`src/rtl/dotproduct_sequencer.sv`:
```
// Control FSM that runs one dot-product job on the dotProduct datapath:
// optional memory clear and file load, index/PE reset, compute, then a step-count check.
module dotproduct_sequencer #(
   parameter int Nums_Data_in_bits       = 4,
   parameter int Nums_Data               = 1 << Nums_Data_in_bits,
   parameter int Nums_Pipeline_Stages    = 4,
   parameter int Pipeline_Tail           = Nums_Pipeline_Stages - 1,
   parameter int Total_Computation_Steps = Nums_Data + Pipeline_Tail
) (
   input  logic                         clk,
   input  logic                         reset_n,
   input  logic                         start,
   input  logic                         load_en,
   input  logic                         accumulate,
   input  logic                         abort,
   input  logic                         file_valid,
   output logic                         file_ready,
   input  logic [Nums_Data_in_bits:0]   dp_state,
   output logic                         Mem_reset,
   output logic                         Comp_reset,
   output logic                         Mem_Index_reset,
   output logic                         PE_reset,
   output logic                         Computing,
   output logic                         load_old_output,
   output logic                         load_from_file,
   output logic                         busy,
   output logic                         done,
   output logic                         error,
   output logic [Nums_Data_in_bits:0]   load_count
);

   localparam int CW     = Nums_Data_in_bits + 1;
   localparam int STEP_W = $clog2(Total_Computation_Steps + 1);

   localparam logic [CW-1:0]     NUMS_DATA_C = CW'(Nums_Data);
   localparam logic [CW-1:0]     EXP_STATE   = CW'(Total_Computation_Steps);
   localparam logic [STEP_W-1:0] LAST_STEP   = STEP_W'(Total_Computation_Steps - 1);

   typedef enum logic [2:0] {
      S_IDLE,
      S_CLEAR,
      S_LOAD,
      S_INIT,
      S_COMPUTE,
      S_CHECK,
      S_DONE
   } state_t;

   state_t            state_q, state_d;
   logic [STEP_W-1:0] step_q, step_d;
   logic [CW-1:0]     load_count_q, load_count_d;
   logic              acc_q, acc_d;
   logic              load_q, load_d;
   logic              error_q, error_d;
   logic              accept_word;

   // A word is consumed only in LOAD, and never in a cycle that is being aborted.
   assign accept_word = (state_q == S_LOAD) && load_q && file_valid && !abort;

   always_comb begin
      // NOTE: every next-state signal takes its hold value first, so no path leaves it unassigned (no latch).
      state_d      = state_q;
      step_d       = step_q;
      load_count_d = load_count_q;
      acc_d        = acc_q;
      load_d       = load_q;
      error_d      = error_q;

      if (abort && (state_q != S_IDLE)) begin
         state_d = S_IDLE;
      end else begin
         case (state_q)
            S_IDLE: begin
               if (start) begin
                  acc_d        = accumulate;
                  load_d       = load_en;
                  error_d      = 1'b0;
                  load_count_d = '0;
                  state_d      = load_en ? S_CLEAR : S_INIT;
               end
            end
            S_CLEAR: state_d = S_LOAD;
            S_LOAD: begin
               if (accept_word) begin
                  if (load_count_q != NUMS_DATA_C) load_count_d = load_count_q + 1'b1;
                  if (load_count_q == NUMS_DATA_C - 1'b1) state_d = S_INIT;
               end
            end
            S_INIT: begin
               step_d  = '0;
               state_d = S_COMPUTE;
            end
            S_COMPUTE: begin
               if (step_q == LAST_STEP) state_d = S_CHECK;
               else                     step_d  = step_q + 1'b1;
            end
            S_CHECK: begin
               // The datapath must have stepped exactly once per Computing cycle.
               if (dp_state != EXP_STATE) error_d = 1'b1;
               state_d = S_DONE;
            end
            S_DONE:  state_d = S_IDLE;
            default: state_d = S_IDLE;
         endcase
      end
   end

   always_ff @(posedge clk or negedge reset_n) begin
      if (!reset_n) begin
         state_q      <= S_IDLE;
         step_q       <= '0;
         load_count_q <= '0;
         acc_q        <= 1'b0;
         load_q       <= 1'b0;
         error_q      <= 1'b0;
      end else begin
         // NOTE: state registers use non-blocking assignments so all of them update together at the edge.
         state_q      <= state_d;
         step_q       <= step_d;
         load_count_q <= load_count_d;
         acc_q        <= acc_d;
         load_q       <= load_d;
         error_q      <= error_d;
      end
   end

   always_comb begin
      Mem_reset       = 1'b0;
      Comp_reset      = 1'b0;
      Mem_Index_reset = 1'b0;
      PE_reset        = 1'b0;
      Computing       = 1'b0;
      load_old_output = 1'b0;
      done            = 1'b0;
      case (state_q)
         S_CLEAR: begin
            Mem_reset       = 1'b1;
            Mem_Index_reset = 1'b1;
         end
         S_INIT: begin
            Comp_reset      = 1'b1;
            PE_reset        = 1'b1;
            Mem_Index_reset = 1'b1;
         end
         S_COMPUTE: begin
            Computing       = !abort;
            load_old_output = acc_q;
         end
         S_DONE:  done = 1'b1;
         default: ;
      endcase
   end

   assign file_ready     = accept_word;
   assign load_from_file = accept_word;
   assign busy           = (state_q != S_IDLE);
   assign error          = error_q;
   assign load_count     = load_count_q;

endmodule

```
`config.mk`:
```
export PLATFORM = ihp-sg13g2
export DESIGN_NAME = dotproduct_sequencer
export DESIGN_NICKNAME = d
export VERILOG_FILES = /design/src/rtl/dotproduct_sequencer.sv
export SDC_FILE = /design/constraint.sdc
export NUM_CORES = 1
export LEC_CHECK = 0
export BUFFER_PORTS_ARGS = -buffer_cell sg13g2_buf_2
export CORE_UTILIZATION = 35
export DETAILED_ROUTE_END_ITERATION = 7
export HOLD_SLACK_MARGIN = 0.08
export PLACE_DENSITY = 0.59
export SLEW_MARGIN = 10
export SYNTH_ARGS = -nofsm -noshare
export SYNTH_HDL_FRONTEND = slang
export SYNTH_SLANG_ARGS = --single-unit
```
`constraint.sdc`:
```
create_clock -name clk -period 1.6 [get_ports clk]
set_input_delay 0.08 -clock clk [delete_from_list [all_inputs] [get_ports clk]]
set_output_delay 0.08 -clock clk [all_outputs]
set_load 0.02 [all_outputs]
```
`ihp-sg13g2_excerpts/config.mk`:
```
# From ihp-sg13g2/config.mk (excerpt)
# A value set with ?= is a default, which the design's own settings replace.
export DONT_USE_CELLS += \
sg13g2_lgcp_1 \
sg13g2_sighold \
sg13g2_slgcp_1 \
sg13g2_dfrbp_2
export IO_PLACER_V ?= Metal2
export IO_PLACER_H ?= Metal3
export MIN_ROUTING_LAYER    ?= Metal2
export MAX_ROUTING_LAYER    ?= Metal5
```
`ihp-sg13g2_excerpts/tech.lef`:
```
# From ihp-sg13g2/lef/sg13g2_tech.lef (excerpt)
LAYER Metal1
  TYPE ROUTING ;
  DIRECTION HORIZONTAL ;
  PITCH 0.42 ;
  WIDTH 0.16 ;
END Metal1
LAYER Metal2
  TYPE ROUTING ;
  DIRECTION VERTICAL ;
  PITCH 0.48 ;
  WIDTH 0.20 ;
END Metal2
LAYER Metal3
  TYPE ROUTING ;
  DIRECTION HORIZONTAL ;
  PITCH 0.42 ;
  WIDTH 0.20 ;
END Metal3
LAYER Metal4
  TYPE ROUTING ;
  DIRECTION VERTICAL ;
  PITCH 0.48 ;
  WIDTH 0.20 ;
END Metal4
LAYER Metal5
  TYPE ROUTING ;
  DIRECTION HORIZONTAL ;
  PITCH 0.42 ;
  WIDTH 0.20 ;
END Metal5
# From ihp-sg13g2/lef/sg13g2_stdcell.lef (excerpt)
SITE CoreSite
  CLASS CORE ;
  SIZE 0.48 BY 3.78 ;
END CoreSite
```
`ihp-sg13g2_excerpts/setRC.tcl`:
```
# From ihp-sg13g2/setRC.tcl (excerpt)
# Resistance in kohm and capacitance in pF, per um of wire. Final timing uses extracted values instead.
set_layer_rc -layer Metal2 -resistance 2.53519E-03 -capacitance 1.69121E-04
set_layer_rc -layer Metal3 -resistance 1.54329E-03 -capacitance 1.82832E-04
set_layer_rc -layer Metal4 -resistance 6.31424E-04 -capacitance 1.66454E-04
set_layer_rc -layer Metal5 -resistance 6.84051E-04 -capacitance 8.57431E-05
set_wire_rc -signal -resistance 2.07259E-03 -capacitance 1.73072E-04
set_wire_rc -clock -resistance 2.48603E-03 -capacitance 1.44812E-04
```
`ihp-sg13g2_excerpts/cells.lib`:
```
/* Excerpt of the cell library that the flow read, with its values unchanged. It holds, for a
   selection of cell families, the type with the most instances after synthesis of the first run. It
   also covers part of the worst setup path after layout of the first run. Delay tables are given
   for some arcs of that path, cut to the rows and columns near its slews and loads. The other
   tables are samples, cut to their first index points. Other cells, attributes and tables are
   omitted. */
/* ihp-sg13g2/lib/sg13g2_stdcell_typ_1p20V_25C.lib */
library (sg13g2_stdcell_typ_1p20V_25C) {
  delay_model : table_lookup;
  capacitive_load_unit (1,pf);
  leakage_power_unit : "1pW";
  time_unit : "1ns";
  voltage_unit : "1V";
  nom_temperature : 25;
  nom_voltage : 1.2;
  operating_conditions (sg13g2_stdcell_typ_1p20V_25C) {
    process : 1;
    temperature : 25;
    voltage : 1.2;
  }
  lu_table_template (TIMING_DELAY_7x7ds1) {
    variable_1 : input_net_transition;
    variable_2 : total_output_net_capacitance;
  }
  power_lut_template (passive_POWER_7x1ds1) {
    variable_1 : input_transition_time;
  }
  cell (sg13g2_buf_2) {
    area : 9.072;
    pin (X) {
      direction : "output";
      function : "A";
      timing () {
        related_pin : "A";
        timing_sense : positive_unate;
        timing_type : combinational;
        cell_rise (TIMING_DELAY_7x7ds1) {
          index_1 ("0.0186, 0.0966");
          index_2 ("0.001, 0.0468");
          values ( \
            "0.0560683, 0.126202", \
            "0.0935084, 0.164723" \
          );
        }
      }
    }
    pin (A) {
      direction : "input";
      capacitance : 0.00261926;
    }
  }
  cell (sg13g2_dfrbpq_1) {
    area : 48.9888;
    cell_leakage_power : 510.516;
    pin (Q) {
      direction : "output";
      function : "IQ";
      timing () {
        related_pin : "CLK";
        timing_sense : non_unate;
        timing_type : rising_edge;
        cell_rise (TIMING_DELAY_7x7ds1) {
          index_1 ("0.0186, 0.0966");
          index_2 ("0.001, 0.0234, 0.039");
          values ( \
            "0.156312, 0.221556, 0.264872", \
            "0.193883, 0.259702, 0.303134" \
          );
        }
      }
    }
    pin (CLK) {
      direction : "input";
      capacitance : 0.00276968;
      internal_power () {
        rise_power (passive_POWER_7x1ds1) {
          index_1 ("0.0186, 0.0966, 0.174");
          values ( \
            "0.0110468, 0.0106605, 0.0106869" \
          );
        }
      }
    }
    pin (D) {
      direction : "input";
      capacitance : 0.00141962;
    }
    pin (RESET_B) {
      direction : "input";
      capacitance : 0.00508666;
    }
    ff (IQ,IQN) {
      clear : "RESET_B'";
      clocked_on : "CLK";
      next_state : "D";
    }
  }
  cell (sg13g2_inv_4) {
    area : 10.8864;
    pin (Y) {
      direction : "output";
      function : "!(A)";
      timing () {
        related_pin : "A";
        timing_sense : negative_unate;
        timing_type : combinational;
        cell_rise (TIMING_DELAY_7x7ds1) {
          index_1 ("0.0186, 0.0966, 0.174");
          index_2 ("0.001, 0.0936");
          values ( \
            "0.01671, 0.0844096", \
            "0.031066, 0.126824", \
            "0.0379709, 0.16034" \
          );
        }
      }
    }
    pin (A) {
      direction : "input";
      capacitance : 0.0112211;
    }
  }
  cell (sg13g2_nand2b_2) {
    area : 14.5152;
    pin (Y) {
      direction : "output";
      function : "!(!A_N*B)";
      timing () {
        related_pin : "B";
        timing_sense : negative_unate;
        timing_type : combinational;
        cell_fall (TIMING_DELAY_7x7ds1) {
          index_1 ("0.0186, 0.0966, 0.174");
          index_2 ("0.001, 0.0468");
          values ( \
            "0.0274965, 0.129096", \
            "0.0485484, 0.170376", \
            "0.0602434, 0.206255" \
          );
        }
      }
    }
    pin (A_N) {
      direction : "input";
      capacitance : 0.00219968;
    }
    pin (B) {
      direction : "input";
      capacitance : 0.00561566;
    }
  }
  cell (sg13g2_nor2_1) {
    area : 7.2576;
    cell_leakage_power : 82.9235;
    pin (Y) {
      direction : "output";
      function : "!(A+B)";
    }
    pin (A) {
      direction : "input";
      capacitance : 0.00304068;
    }
    pin (B) {
      direction : "input";
      capacitance : 0.00291906;
    }
  }
  cell (sg13g2_o21ai_1) {
    area : 9.072;
    cell_leakage_power : 126.64;
    pin (Y) {
      direction : "output";
      function : "!((A1+A2)*B1)";
    }
    pin (A1) {
      direction : "input";
      capacitance : 0.00337155;
    }
    pin (A2) {
      direction : "input";
      capacitance : 0.0033406;
    }
    pin (B1) {
      direction : "input";
      capacitance : 0.00320963;
    }
  }
  cell (sg13g2_or3_2) {
    area : 14.5152;
    pin (X) {
      direction : "output";
      function : "(A+B+C)";
      timing () {
        related_pin : "B";
        timing_sense : positive_unate;
        timing_type : combinational;
        cell_fall (TIMING_DELAY_7x7ds1) {
          index_1 ("0.0186, 0.0966");
          index_2 ("0.001, 0.0468, 0.078");
          values ( \
            "0.162252, 0.253196, 0.29382", \
            "0.19095, 0.282222, 0.323342" \
          );
        }
      }
    }
    pin (A) {
      direction : "input";
      capacitance : 0.00258569;
    }
    pin (B) {
      direction : "input";
      capacitance : 0.00252154;
    }
    pin (C) {
      direction : "input";
      capacitance : 0.00239671;
    }
  }
}
```
# After elaboration in Yosys (flattened, before gate mapping)
# Index checks and enable logic that the tools add are counted.
[word_totals]
register_bits = 16
in_bits = 12
[classes]
n_addsub = 2
n_eq_ne = 19
mux = 22
bitwise = 1
reduce_logical = 16
[ops]
columns = ["op", "count"]
rows = [
  ["$mux W5", 4],
  ["$pmux W5 S2", 2],
  ["$pmux W3 S6", 1],
  ["$mux W3", 5],
  ["$add A5 B1 Y5 const B", 2],
  ["$ne A5 B5 Y1 const B", 2],
  ["$eq A3 B3 Y1 const B", 3],
  ["$mux W1", 8],
  ["$ne A2 B2 Y1 const B", 4],
  ["$reduce_and A4 Y1", 2],
  ["$eq A3 B2 Y1 const B", 2],
  ["$ne A3 B3 Y1 const B", 2],
  ["$reduce_and A3 Y1", 2],
  ["$reduce_bool A2 Y1", 3],
  ["$eq A5 B4 Y1 const B", 1],
  ["$eq A5 B5 Y1 const B", 1],
  ["$reduce_and A5 Y1", 1],
  ["$logic_and A1 B1 Y1", 4],
  ["$eq A3 B1 Y1 const B", 1],
  ["$logic_not A3 Y1", 1],
  ["$ne A3 B1 Y1 const B", 1],
  ["$ne A3 B2 Y1 const B", 1],
  ["$reduce_bool A3 Y1", 1],
  ["$mux W2", 1],
  ["5 further kinds", 5],
]

# Logic depth before layout (Yosys ltp)
# Gate-level depths: netlist of the first run.
[depth]
depth_word = 7
mapped_depth = 6

# Worst setup path after synthesis of the first run
# OpenSTA, ideal clock, no wires.
[synth_timing]
path_type = "reg2out"
startpoint = "reg state_q[0]"
endpoint = "out PE_reset"
arrival_time_ns = 0.875
required_ns = 1.520
path_slack_ns = 0.645
path_stages_with_launch = 6
cell_sequence = "dfrbpq_1 -> buf_8 -> nor2b_1 -> nand2_1 -> inv_1 -> buf_1"
[synth_via]
elab_chain_len = 2
[synth_rtl]
columns = ["element", "line_no", "rtl"]
rows = [
  ["start, declared", "49", "state_t state_q, state_d;"],
  ["start signal, assigned", "118", "state_q <= state_d;"],
  ["$eq A3 B2 Y1", "-", ""],
  ["$mux W1", "-", ""],
  ["end, declared", "22", "output logic PE_reset,"],
]
# No other way between the ends.

# Final worst setup path of the first run
[layout_timing]
startpoint = "reg state_q[1]"
endpoint = "out file_ready"
[layout_via]
elab_chain_len = 4
[layout_rtl]
columns = ["element", "line_no", "rtl"]
rows = [
  ["$eq A3 B2 Y1", "58", "assign accept_word = (state_q == S_LOAD) && load_q && file_valid && !abort;"],
  ["$logic_and A1 B1 Y1 (3 in series)", "58", ""],
  ["end, declared", "17", "output logic file_ready,"],
]
# No other way between the ends.

# Use of the excerpt's cells after synthesis of the first run
[synth_cell_usage]
columns = ["cell_type", "count", "area_um2"]
rows = [
  ["dfrbpq_1", 16, 783.8],
  ["nor2_1", 12, 87.1],
  ["o21ai_1", 11, 99.8],
  ["nand2b_2", 1, 14.5],
  ["or3_2", 1, 14.5],
  ["inv_4", 1, 10.9],
  ["buf_2", 1, 9.1],
  ["other types (21)", 74, 711.0],
  ["total", 117, 1730.7],
]

# Cell delays on the worst setup path of the routed design of the first run
# With extracted wires. A load is pins plus wire; the timer also models wire resistance, so a delay can differ from the table's value at that load.
[layout_launch]
path_type = "reg2out"
launch_clk_at_ns = 0.1855
[layout_path_arcs]
columns = ["cell_type", "arc", "edge_in_out", "wire_delay_in_ns", "input_slew_ns", "fanout", "load_cap_pF", "cell_delay_ns"]
rows = [
  ["dfrbpq_1", "CLK -> Q", "rise -> rise", 0.0000, 0.0375, 6, 0.0224, 0.2279],
  ["buf_1", "A -> X", "rise -> rise", 0.0002, 0.0980, 8, 0.0338, 0.1785],
  ["nand2b_2", "B -> Y", "rise -> fall", 0.0002, 0.1434, 6, 0.0220, 0.1180],
  ["or3_2", "B -> X", "fall -> fall", 0.0002, 0.0946, 5, 0.0266, 0.2411],
  ["inv_4", "A -> Y", "fall -> rise", 0.0003, 0.0782, 4, 0.0168, 0.0428],
  ["buf_2", "A -> X", "rise -> rise", 0.0002, 0.0338, 1, 0.0249, 0.0998],
]
[layout_capture]
arrival_time_ns = 1.0952
required_ns = 1.5200
path_slack_ns = 0.4248

==> flow_summary.json, run 1 <==
{
  "status": "finished, final reports clean",
  "cp.required_ns": 1.52,
  "total_power_w": 0.00135,
  "grt_util_all_layers": 0.0489,
  "drive_gt1_frac": 0.238,
  "synth_seq_cells": 16,
  "portBuffers": 27,
  "fin_crit_ns": 1.18,
  "ys_seq_area_frac": 0.453,
  "vias": 920,
  "fin_crit_sh": 0.734,
  "yosysMostFrequentCell": "dfrbpq_1",
  "dieArea_um2": 11100,
  "synth.avg_cell_area_um2": 14.8,
  "die-width_um": 105,
  "synth.top_cells.by_count": "16 x dfrbpq_1, 12 x nor2_1, 11 x o21ai_1",
  "fin_area_um2": 2050,
  "drtIter0Drc": 57,
  "postCtsSetupBuffers": 0,
  "cp-end-kind": "primary output",
  "die_y_um": 105,
  "routed_via_density": 6.09,
  "ios": 28,
  "ant_nets": 0,
  "rows": 18,
  "yosysTopAreaCellShare": 0.453,
  "fmax_ghz": 0.851,
  "synth_nets": 129,
  "slew_headroom": 0.880,
  "worst_pin_slew_ns": 0.302,
  "worstPathArrival_ns": 1.10,
  "p_per_area_nw_per_um2": 659,
  "slew_viol_final": 0,
  "setup_ws_ns": 0.425,
  "cp_max_fo": 8,
  "syn_inst": 117,
  "clk_pin_slew_ns": 0.04,
  "route.metal4.wl_um": 59,
  "taps": 0,
  "layout.nets": 165,
  "cts_resized": 0,
  "post-place-ws_ns": 0.506,
  "hp-class": "input port to flip-flop",
  "antenna_found_initial": 0,
  "grt_max_degree": 9,
  "clockRootBuffer": "buf_4",
  "dpl.hpwl_um": 2770,
  "wl_metal2_um": 1790,
  "clock_sinks": 16,
  "synthFlopType": "dfrbpq_1",
  "drt_wl_total_um": 3460,
  "drt_pass1_iterations": 4,
  "place_area_um2": 1970,
  "first_global_vias": 981,
  "drv_fanout": 0,
  "ir_drop_v": 0.00467,
  "p_leak_nw": 173,
  "syn_area_um2": 1730,
  "grt-ovfl-total": 0,
  "synth.largest_area_cell": "dfrbpq_1",
  "cts_max_path_buffers": 2,
  "nFillCells": 316,
  "metal3_length_um": 1610,
  "grt_pass1_wl_um": 5800,
  "h-tree-depth": 2,
  "gp_congestion": 0.487,
  "avgRoutedWirePerCell_um": 22.9,
  "rsz0062_at_grt": "false",
  "coreArea_um2": 4740,
  "hold_violations": 0,
  "drc_errors": 0,
  "final.setup.tns_ns": 0,
  "critPathLaunchType": "flip-flop",
  "yosysUniqueCellTypes": 28,
  "cts_buffers": 5,
  "yosys_warnings": 1,
  "maxCapViolations": 0,
  "clk_latency_ns": 0.19,
  "utilization": 0.434,
  "clock_skew_ns": 0.00441,
  "syn2layout_area_growth_pct": 18.7,
  "finalSetupViolations": 0,
  "n_antenna_cell": 0,
  "path_class": "flip-flop to primary output",
  "start_util": 0.366,
  "netlist_top_cells_area": "dfrbpq_1 45%, o21ai_1 5.8%, nor2_1 5.0%, a22oi_1 4.4%, nand2_1 3.8%",
  "cts_tree": "built"
}
==> through the flow <==
stage	hold WS, ns	instances
after global placement	0.267	145
after CTS	0.0913	151
after floorplan	0.177	117
after detailed placement	0.270	145
after global routing	0.0948	151
final	0.0953	151
==> critical path, stage by stage (launching register included) <==
cell      delay, ns
dfrbpq_1       0.23
buf_1          0.18
nand2b_2       0.12
or3_2          0.24
inv_4          0.04
buf_2          0.10
==> timing repair <==
| item | 4_1_cts | 5_1_grt |
|---|---|---|
| setup endpoints to repair | 0 | 0 |
| hold endpoints to repair | 2 | 0 |
| hold buffers | 1 | 0 |
==> cell usage in the layout, fill, tap and decap left out, drive strengths merged <==
master / count
a21o: 2
a21oi: 5
a221oi: 2
a22oi: 7
and2: 3
and4: 1
buf: 39
dfrbpq: 16
dlygate4sd3: 1
inv: 9
mux2: 2
nand2: 10
nand2b: 5
nand3: 7
nand3b: 1
nand4: 2
nor2: 12
nor2b: 3
nor3: 5
nor4: 5
o21ai: 11
or2: 1
or3: 1
xor2: 1
==> cells by family (layout without fill, tap and decap cells) <==
kind of cell    Yosys count  in the layout  synth area share
simple gates             56             56             0.291
compound gates           27             27             0.159
flops                    16             16             0.453
buf+inv                  15             49            0.0671
mux                       2              2            0.0210
xor+xnor                  1              1           0.00839
==> worst paths after layout <==
| check | depth (start not counted) | slack (ns) | start | end |
|---|---|---|---|---|
| hold / removal | 2 | 0.1 | accumulate | acc_q |
| hold reg to reg | 2 | 0.28 | error | error |
| setup reg to reg | 5 | 0.48 | state_q[1] | load_count[4] |
| setup / recovery | 5 | 0.42 | state_q[1] | file_ready |
| min in group asynchronous | 2 | 0.44 | reset_n | state_q[1] |
| max in group asynchronous | 3 | 0.86 | reset_n | acc_q |
==> layer usage <==
metal / share of wire / GRT usage
Metal3: 0.47 / 0.0808
Metal2: 0.52 / 0.120
Metal5: 0 / 0
Metal4: 0.017 / 0
==> flip-flops by register name, summed over array words and instances, names as in the netlist <==
signal      count
step_q          5
acc_q           1
load_q          1
error           1
load_count      5
state_q         3
==> layout make-up <==
| cell class | instances | area (um2) | area share |
|---|---|---|---|
| clock buffer | 5 | 72.6 | 0.0353 |
| inverter | 9 | 54.4 | 0.0265 |
| multi-input combinational | 86 | 831 | 0.405 |
| sequential | 16 | 784 | 0.382 |
| timing repair buffer | 35 | 312 | 0.152 |
==> power breakdown <==
part / total (W) / internal [W] / switching [W]
Clock: 0.000204 / 0.000114 / 0.0000891
Combinational: 0.000399 / 0.000168 / 0.000231
Sequential: 0.000751 / 0.000687 / 0.0000640
Power figures use the tool's default switching activity.
==> run 2, diff against run 1 <==
--- a/config.mk
+++ b/config.mk
@@ -5,11 +5,12 @@
 export SDC_FILE = /design/constraint.sdc
 export NUM_CORES = 1
 export LEC_CHECK = 0
+export ABC_AREA = 1
 export BUFFER_PORTS_ARGS = -buffer_cell sg13g2_buf_2
 export CORE_UTILIZATION = 35
 export DETAILED_ROUTE_END_ITERATION = 7
 export HOLD_SLACK_MARGIN = 0.08
-export PLACE_DENSITY = 0.59
+export PLACE_DENSITY = 0.61
 export SLEW_MARGIN = 10
 export SYNTH_ARGS = -nofsm -noshare
 export SYNTH_HDL_FRONTEND = slang
==> constraint.sdc (replaced) <==
create_clock -name clk -period 0.97 [get_ports clk]
set_input_delay 0.0485 -clock clk [delete_from_list [all_inputs] [get_ports clk]]
set_output_delay 0.0485 -clock clk [all_outputs]
set_load 0.02 [all_outputs]
==> run 2 against run 1 <==
  * Cell count grew 19%
  * Routed wire length grew 8.5%
  * Cell area grew 7.6%
  * Clock-buffer cell count is the same
  * Via count grew 11%
  * Sequential share of layout area shrank 2.4 points
  * Clock skew grew 0.0010 ns
  * Register-to-register slack lost 0.42 ns
  * Non-clock buffer count grew 11
  * Die area is essentially flat
  * Global-route usage is essentially flat
==> flow_summary.json, run 2 <==
{
  "total_power_w": 0.00241,
  "syn_inst": 132,
  "drive_gt1_frac": 0.289,
  "hold_ws_ns": 0.138,
  "dpl.hpwl_um": 2880,
  "slew_viol_final": 0,
  "synth.top_cells.by_count": "23 x nand2_1, 20 x nand3_1, 18 x inv_1, 18 x nor2_1, 16 x dfrbpq_1",
  "layout.nets": 194,
  "h-tree-depth": 2,
  "worstPathArrival_ns": 0.97,
  "grt-ovfl-total": 0,
  "seqPwrFrac": 0.521,
  "status": "finished, final reports clean",
  "critPathLaunchType": "flip-flop",
  "switching_share": 0.305,
  "post-place-ws_ns": 0.0134,
  "synthFlopType": "dfrbpq_1",
  "fin_crit_ns": 0.906,
  "cts_max_path_buffers": 2,
  "reg2reg_slack_ns": 0.06,
  "rr_endpoint": "load_q",
  "yosys.area_share.simple": 0.399,
  "hold_depth": 4,
  "clock_skew_ns": 0.00542,
  "cp.required_ns": 1.03,
  "hp-class": "input port to flip-flop",
  "synth_seq_cells": 16,
  "p_per_area_nw_per_um2": 1090,
  "netlist_top_cells_area": "dfrbpq_1 45%, nand3_1 10%, nand2_1 9.6%, nor2_1 7.5%, inv_1 5.7%",
  "share_comb_of_total_power": 0.334,
  "ir_drop_v": 0.0136,
  "cts_tree": "built",
  "maxCapViolations": 0,
  "vias": 1020,
  "antenna_found_initial": 0,
  "clk_latency_ns": 0.19,
  "rows": 18,
  "die-width_um": 105,
  "fmax_ghz": 1.10,
  "yosys_warnings": 1,
  "setup_ws_ns": 0.0643,
  "grt_util_all_layers": 0.0486,
  "synth_comb_area_leader": "simple AND/OR/NAND/NOR gates",
  "yosysMostFrequentCell": "nand2_1",
  "layout_common_cells": "30 x buf_2, 23 x nand2_1, 20 x nand3_1",
  "synth_nets": 144,
  "cts_buffers": 5,
  "first_global_vias": 966,
  "synth.avg_cell_area_um2": 13.1,
  "grt_pass1_wl_um": 5820,
  "drt_pass1_iterations": 4,
  "gp_congestion": 0.532,
  "drc_errors": 0,
  "clockRootBuffer": "buf_4",
  "avgRoutedWirePerCell_um": 20.9,
  "hold_path_end": "state_q[1]",
  "p_leak_nw": 164,
  "utilization": 0.463,
  "ys_seq_area_frac": 0.452,
  "ant_nets": 0,
  "routed_via_density": 5.67,
  "drtIter0Drc": 68,
  "die_y_um": 105,
  "final.setup.tns_ns": 0,
  "finalSetupViolations": 0,
  "reg2regPathDepth": 6,
  "p_int_w": 0.00167,
  "portBuffers": 27,
  "fin_crit_sh": 0.934,
  "clock_sinks": 16,
  "p_clk_frac": 0.144,
  "coreArea_um2": 4770,
  "n_antenna_cell": 0,
  "yosys.area_share.xor_xnor": 0,
  "ios": 28,
  "drv_fanout": 0,
  "synth_compound_area_frac": 0.0681,
  "p_sw_w": 0.000736,
  "grt_max_degree": 9,
  "cp_max_fo": 7,
  "hold_violations": 0,
  "path_class": "flip-flop to flip-flop",
  "synth.largest_area_cell": "dfrbpq_1",
  "syn2layout_area_growth_pct": 27.5,
  "cp-end-kind": "flip-flop",
  "taps": 0,
  "layout_commonest_cell": "buf_2",
  "synth.mux.area_fraction": 0.0105,
  "syn_area_um2": 1730,
  "worst_pin_slew_ns": 0.240,
  "drt_wl_total_um": 3760,
  "r2r-start": "state_q[0]",
  "clk_pin_slew_ns": 0.04,
  "start_util": 0.363,
  "yosysUniqueCellTypes": 18,
  "slew_headroom": 0.904,
  "hold_start": "abort",
  "dieArea_um2": 11100,
  "yosysTopAreaCellShare": 0.452
}
-- run 2: cell types whose count changed after synthesis, moves of 5 or more --
cell / previous run / this run
a22oi_1: 7 / 0
nor2_1: 12 / 18
nand2_2: 1 / 7
inv_1: 8 / 18
nor4_1: 5 / 0
o21ai_1: 11 / 4
nand2_1: 9 / 23
nand3_1: 7 / 20
-- run 2: logic make-up after synthesis --
group	count (synthesis)
multiplexers	1
buffers and inverters	21
AND/OR/NAND/NOR	81
flip-flops	16
AO/OA/AOI/OAI	13
-- run 2: stage by stage --
step           instances  instance area (um2)
2_1_floorplan        132                 1740
3_3_place_gp         165                 2030
3_5_place_dp         165                 2030
4_1_cts              172                 2140
5_1_grt              180                 2210
6_report             180                 2210
-- run 2: final cells by class --
type / count / area [um2]
sequential: 16 / 789
timing repair buffer: 46 / 406
fill: 319 / 2560
multi-input combinational: 95 / 842
inverter: 18 / 99.8
clock buffer: 5 / 72.6
-- run 2: power by group through the flow --
stage,Combinational (W),Sequential [W],Clock (W)
2_1_floorplan,0.000474,0.00126,0
3_3_place_gp,0.000736,0.00125,0
3_5_place_dp,0.000734,0.00126,0
4_1_cts,0.000748,0.00124,0.000357
5_1_grt,0.000900,0.00128,0.000391
6_report,0.000806,0.00126,0.000348
-- run 2: what timing repair did --
| action | 4_1_cts | 5_1_grt |
|---|---|---|
| hold endpoints to repair | 2 | 0 |
| hold buffers | 2 | 0 |
| gates resized for setup | 0 | 5 |
| setup endpoints to repair | 0 | 13 |
| setup buffers | 0 | 8 |
-- run 2: worst max-delay path by stage --
stage | start | end | slack, ns | cells past startpoint
after floorplan | state_q[2] | load_count[3] | 0.01 | 7
after global placement | state_q[1] | step_q[3] | 0.03 | 6
after detailed placement | state_q[1] | step_q[3] | 0.01 | 6
after CTS | state_q[1] | step_q[3] | 0.008 | 6
after global routing | state_q[0] | load_count[3] | -0.03 | 7
final | state_q[0] | load_q | 0.06 | 6
-- run 2: routing by layer --
metal,up-vias,global-route usage,wire [um]
Metal5,-,0,0
Metal4,0,0,86
Metal2,453,0.136,2210
Metal1,539,-,-
Metal3,28,0.0668,1460
-- run 2: worst max-delay path: stages (launching register included) --
cell	delay (ns)
dfrbpq_1	0.21
nor2_2	0.09
buf_1	0.09
nand3_1	0.08
buf_2	0.14
buf_1	0.10
o21ai_1	0.08
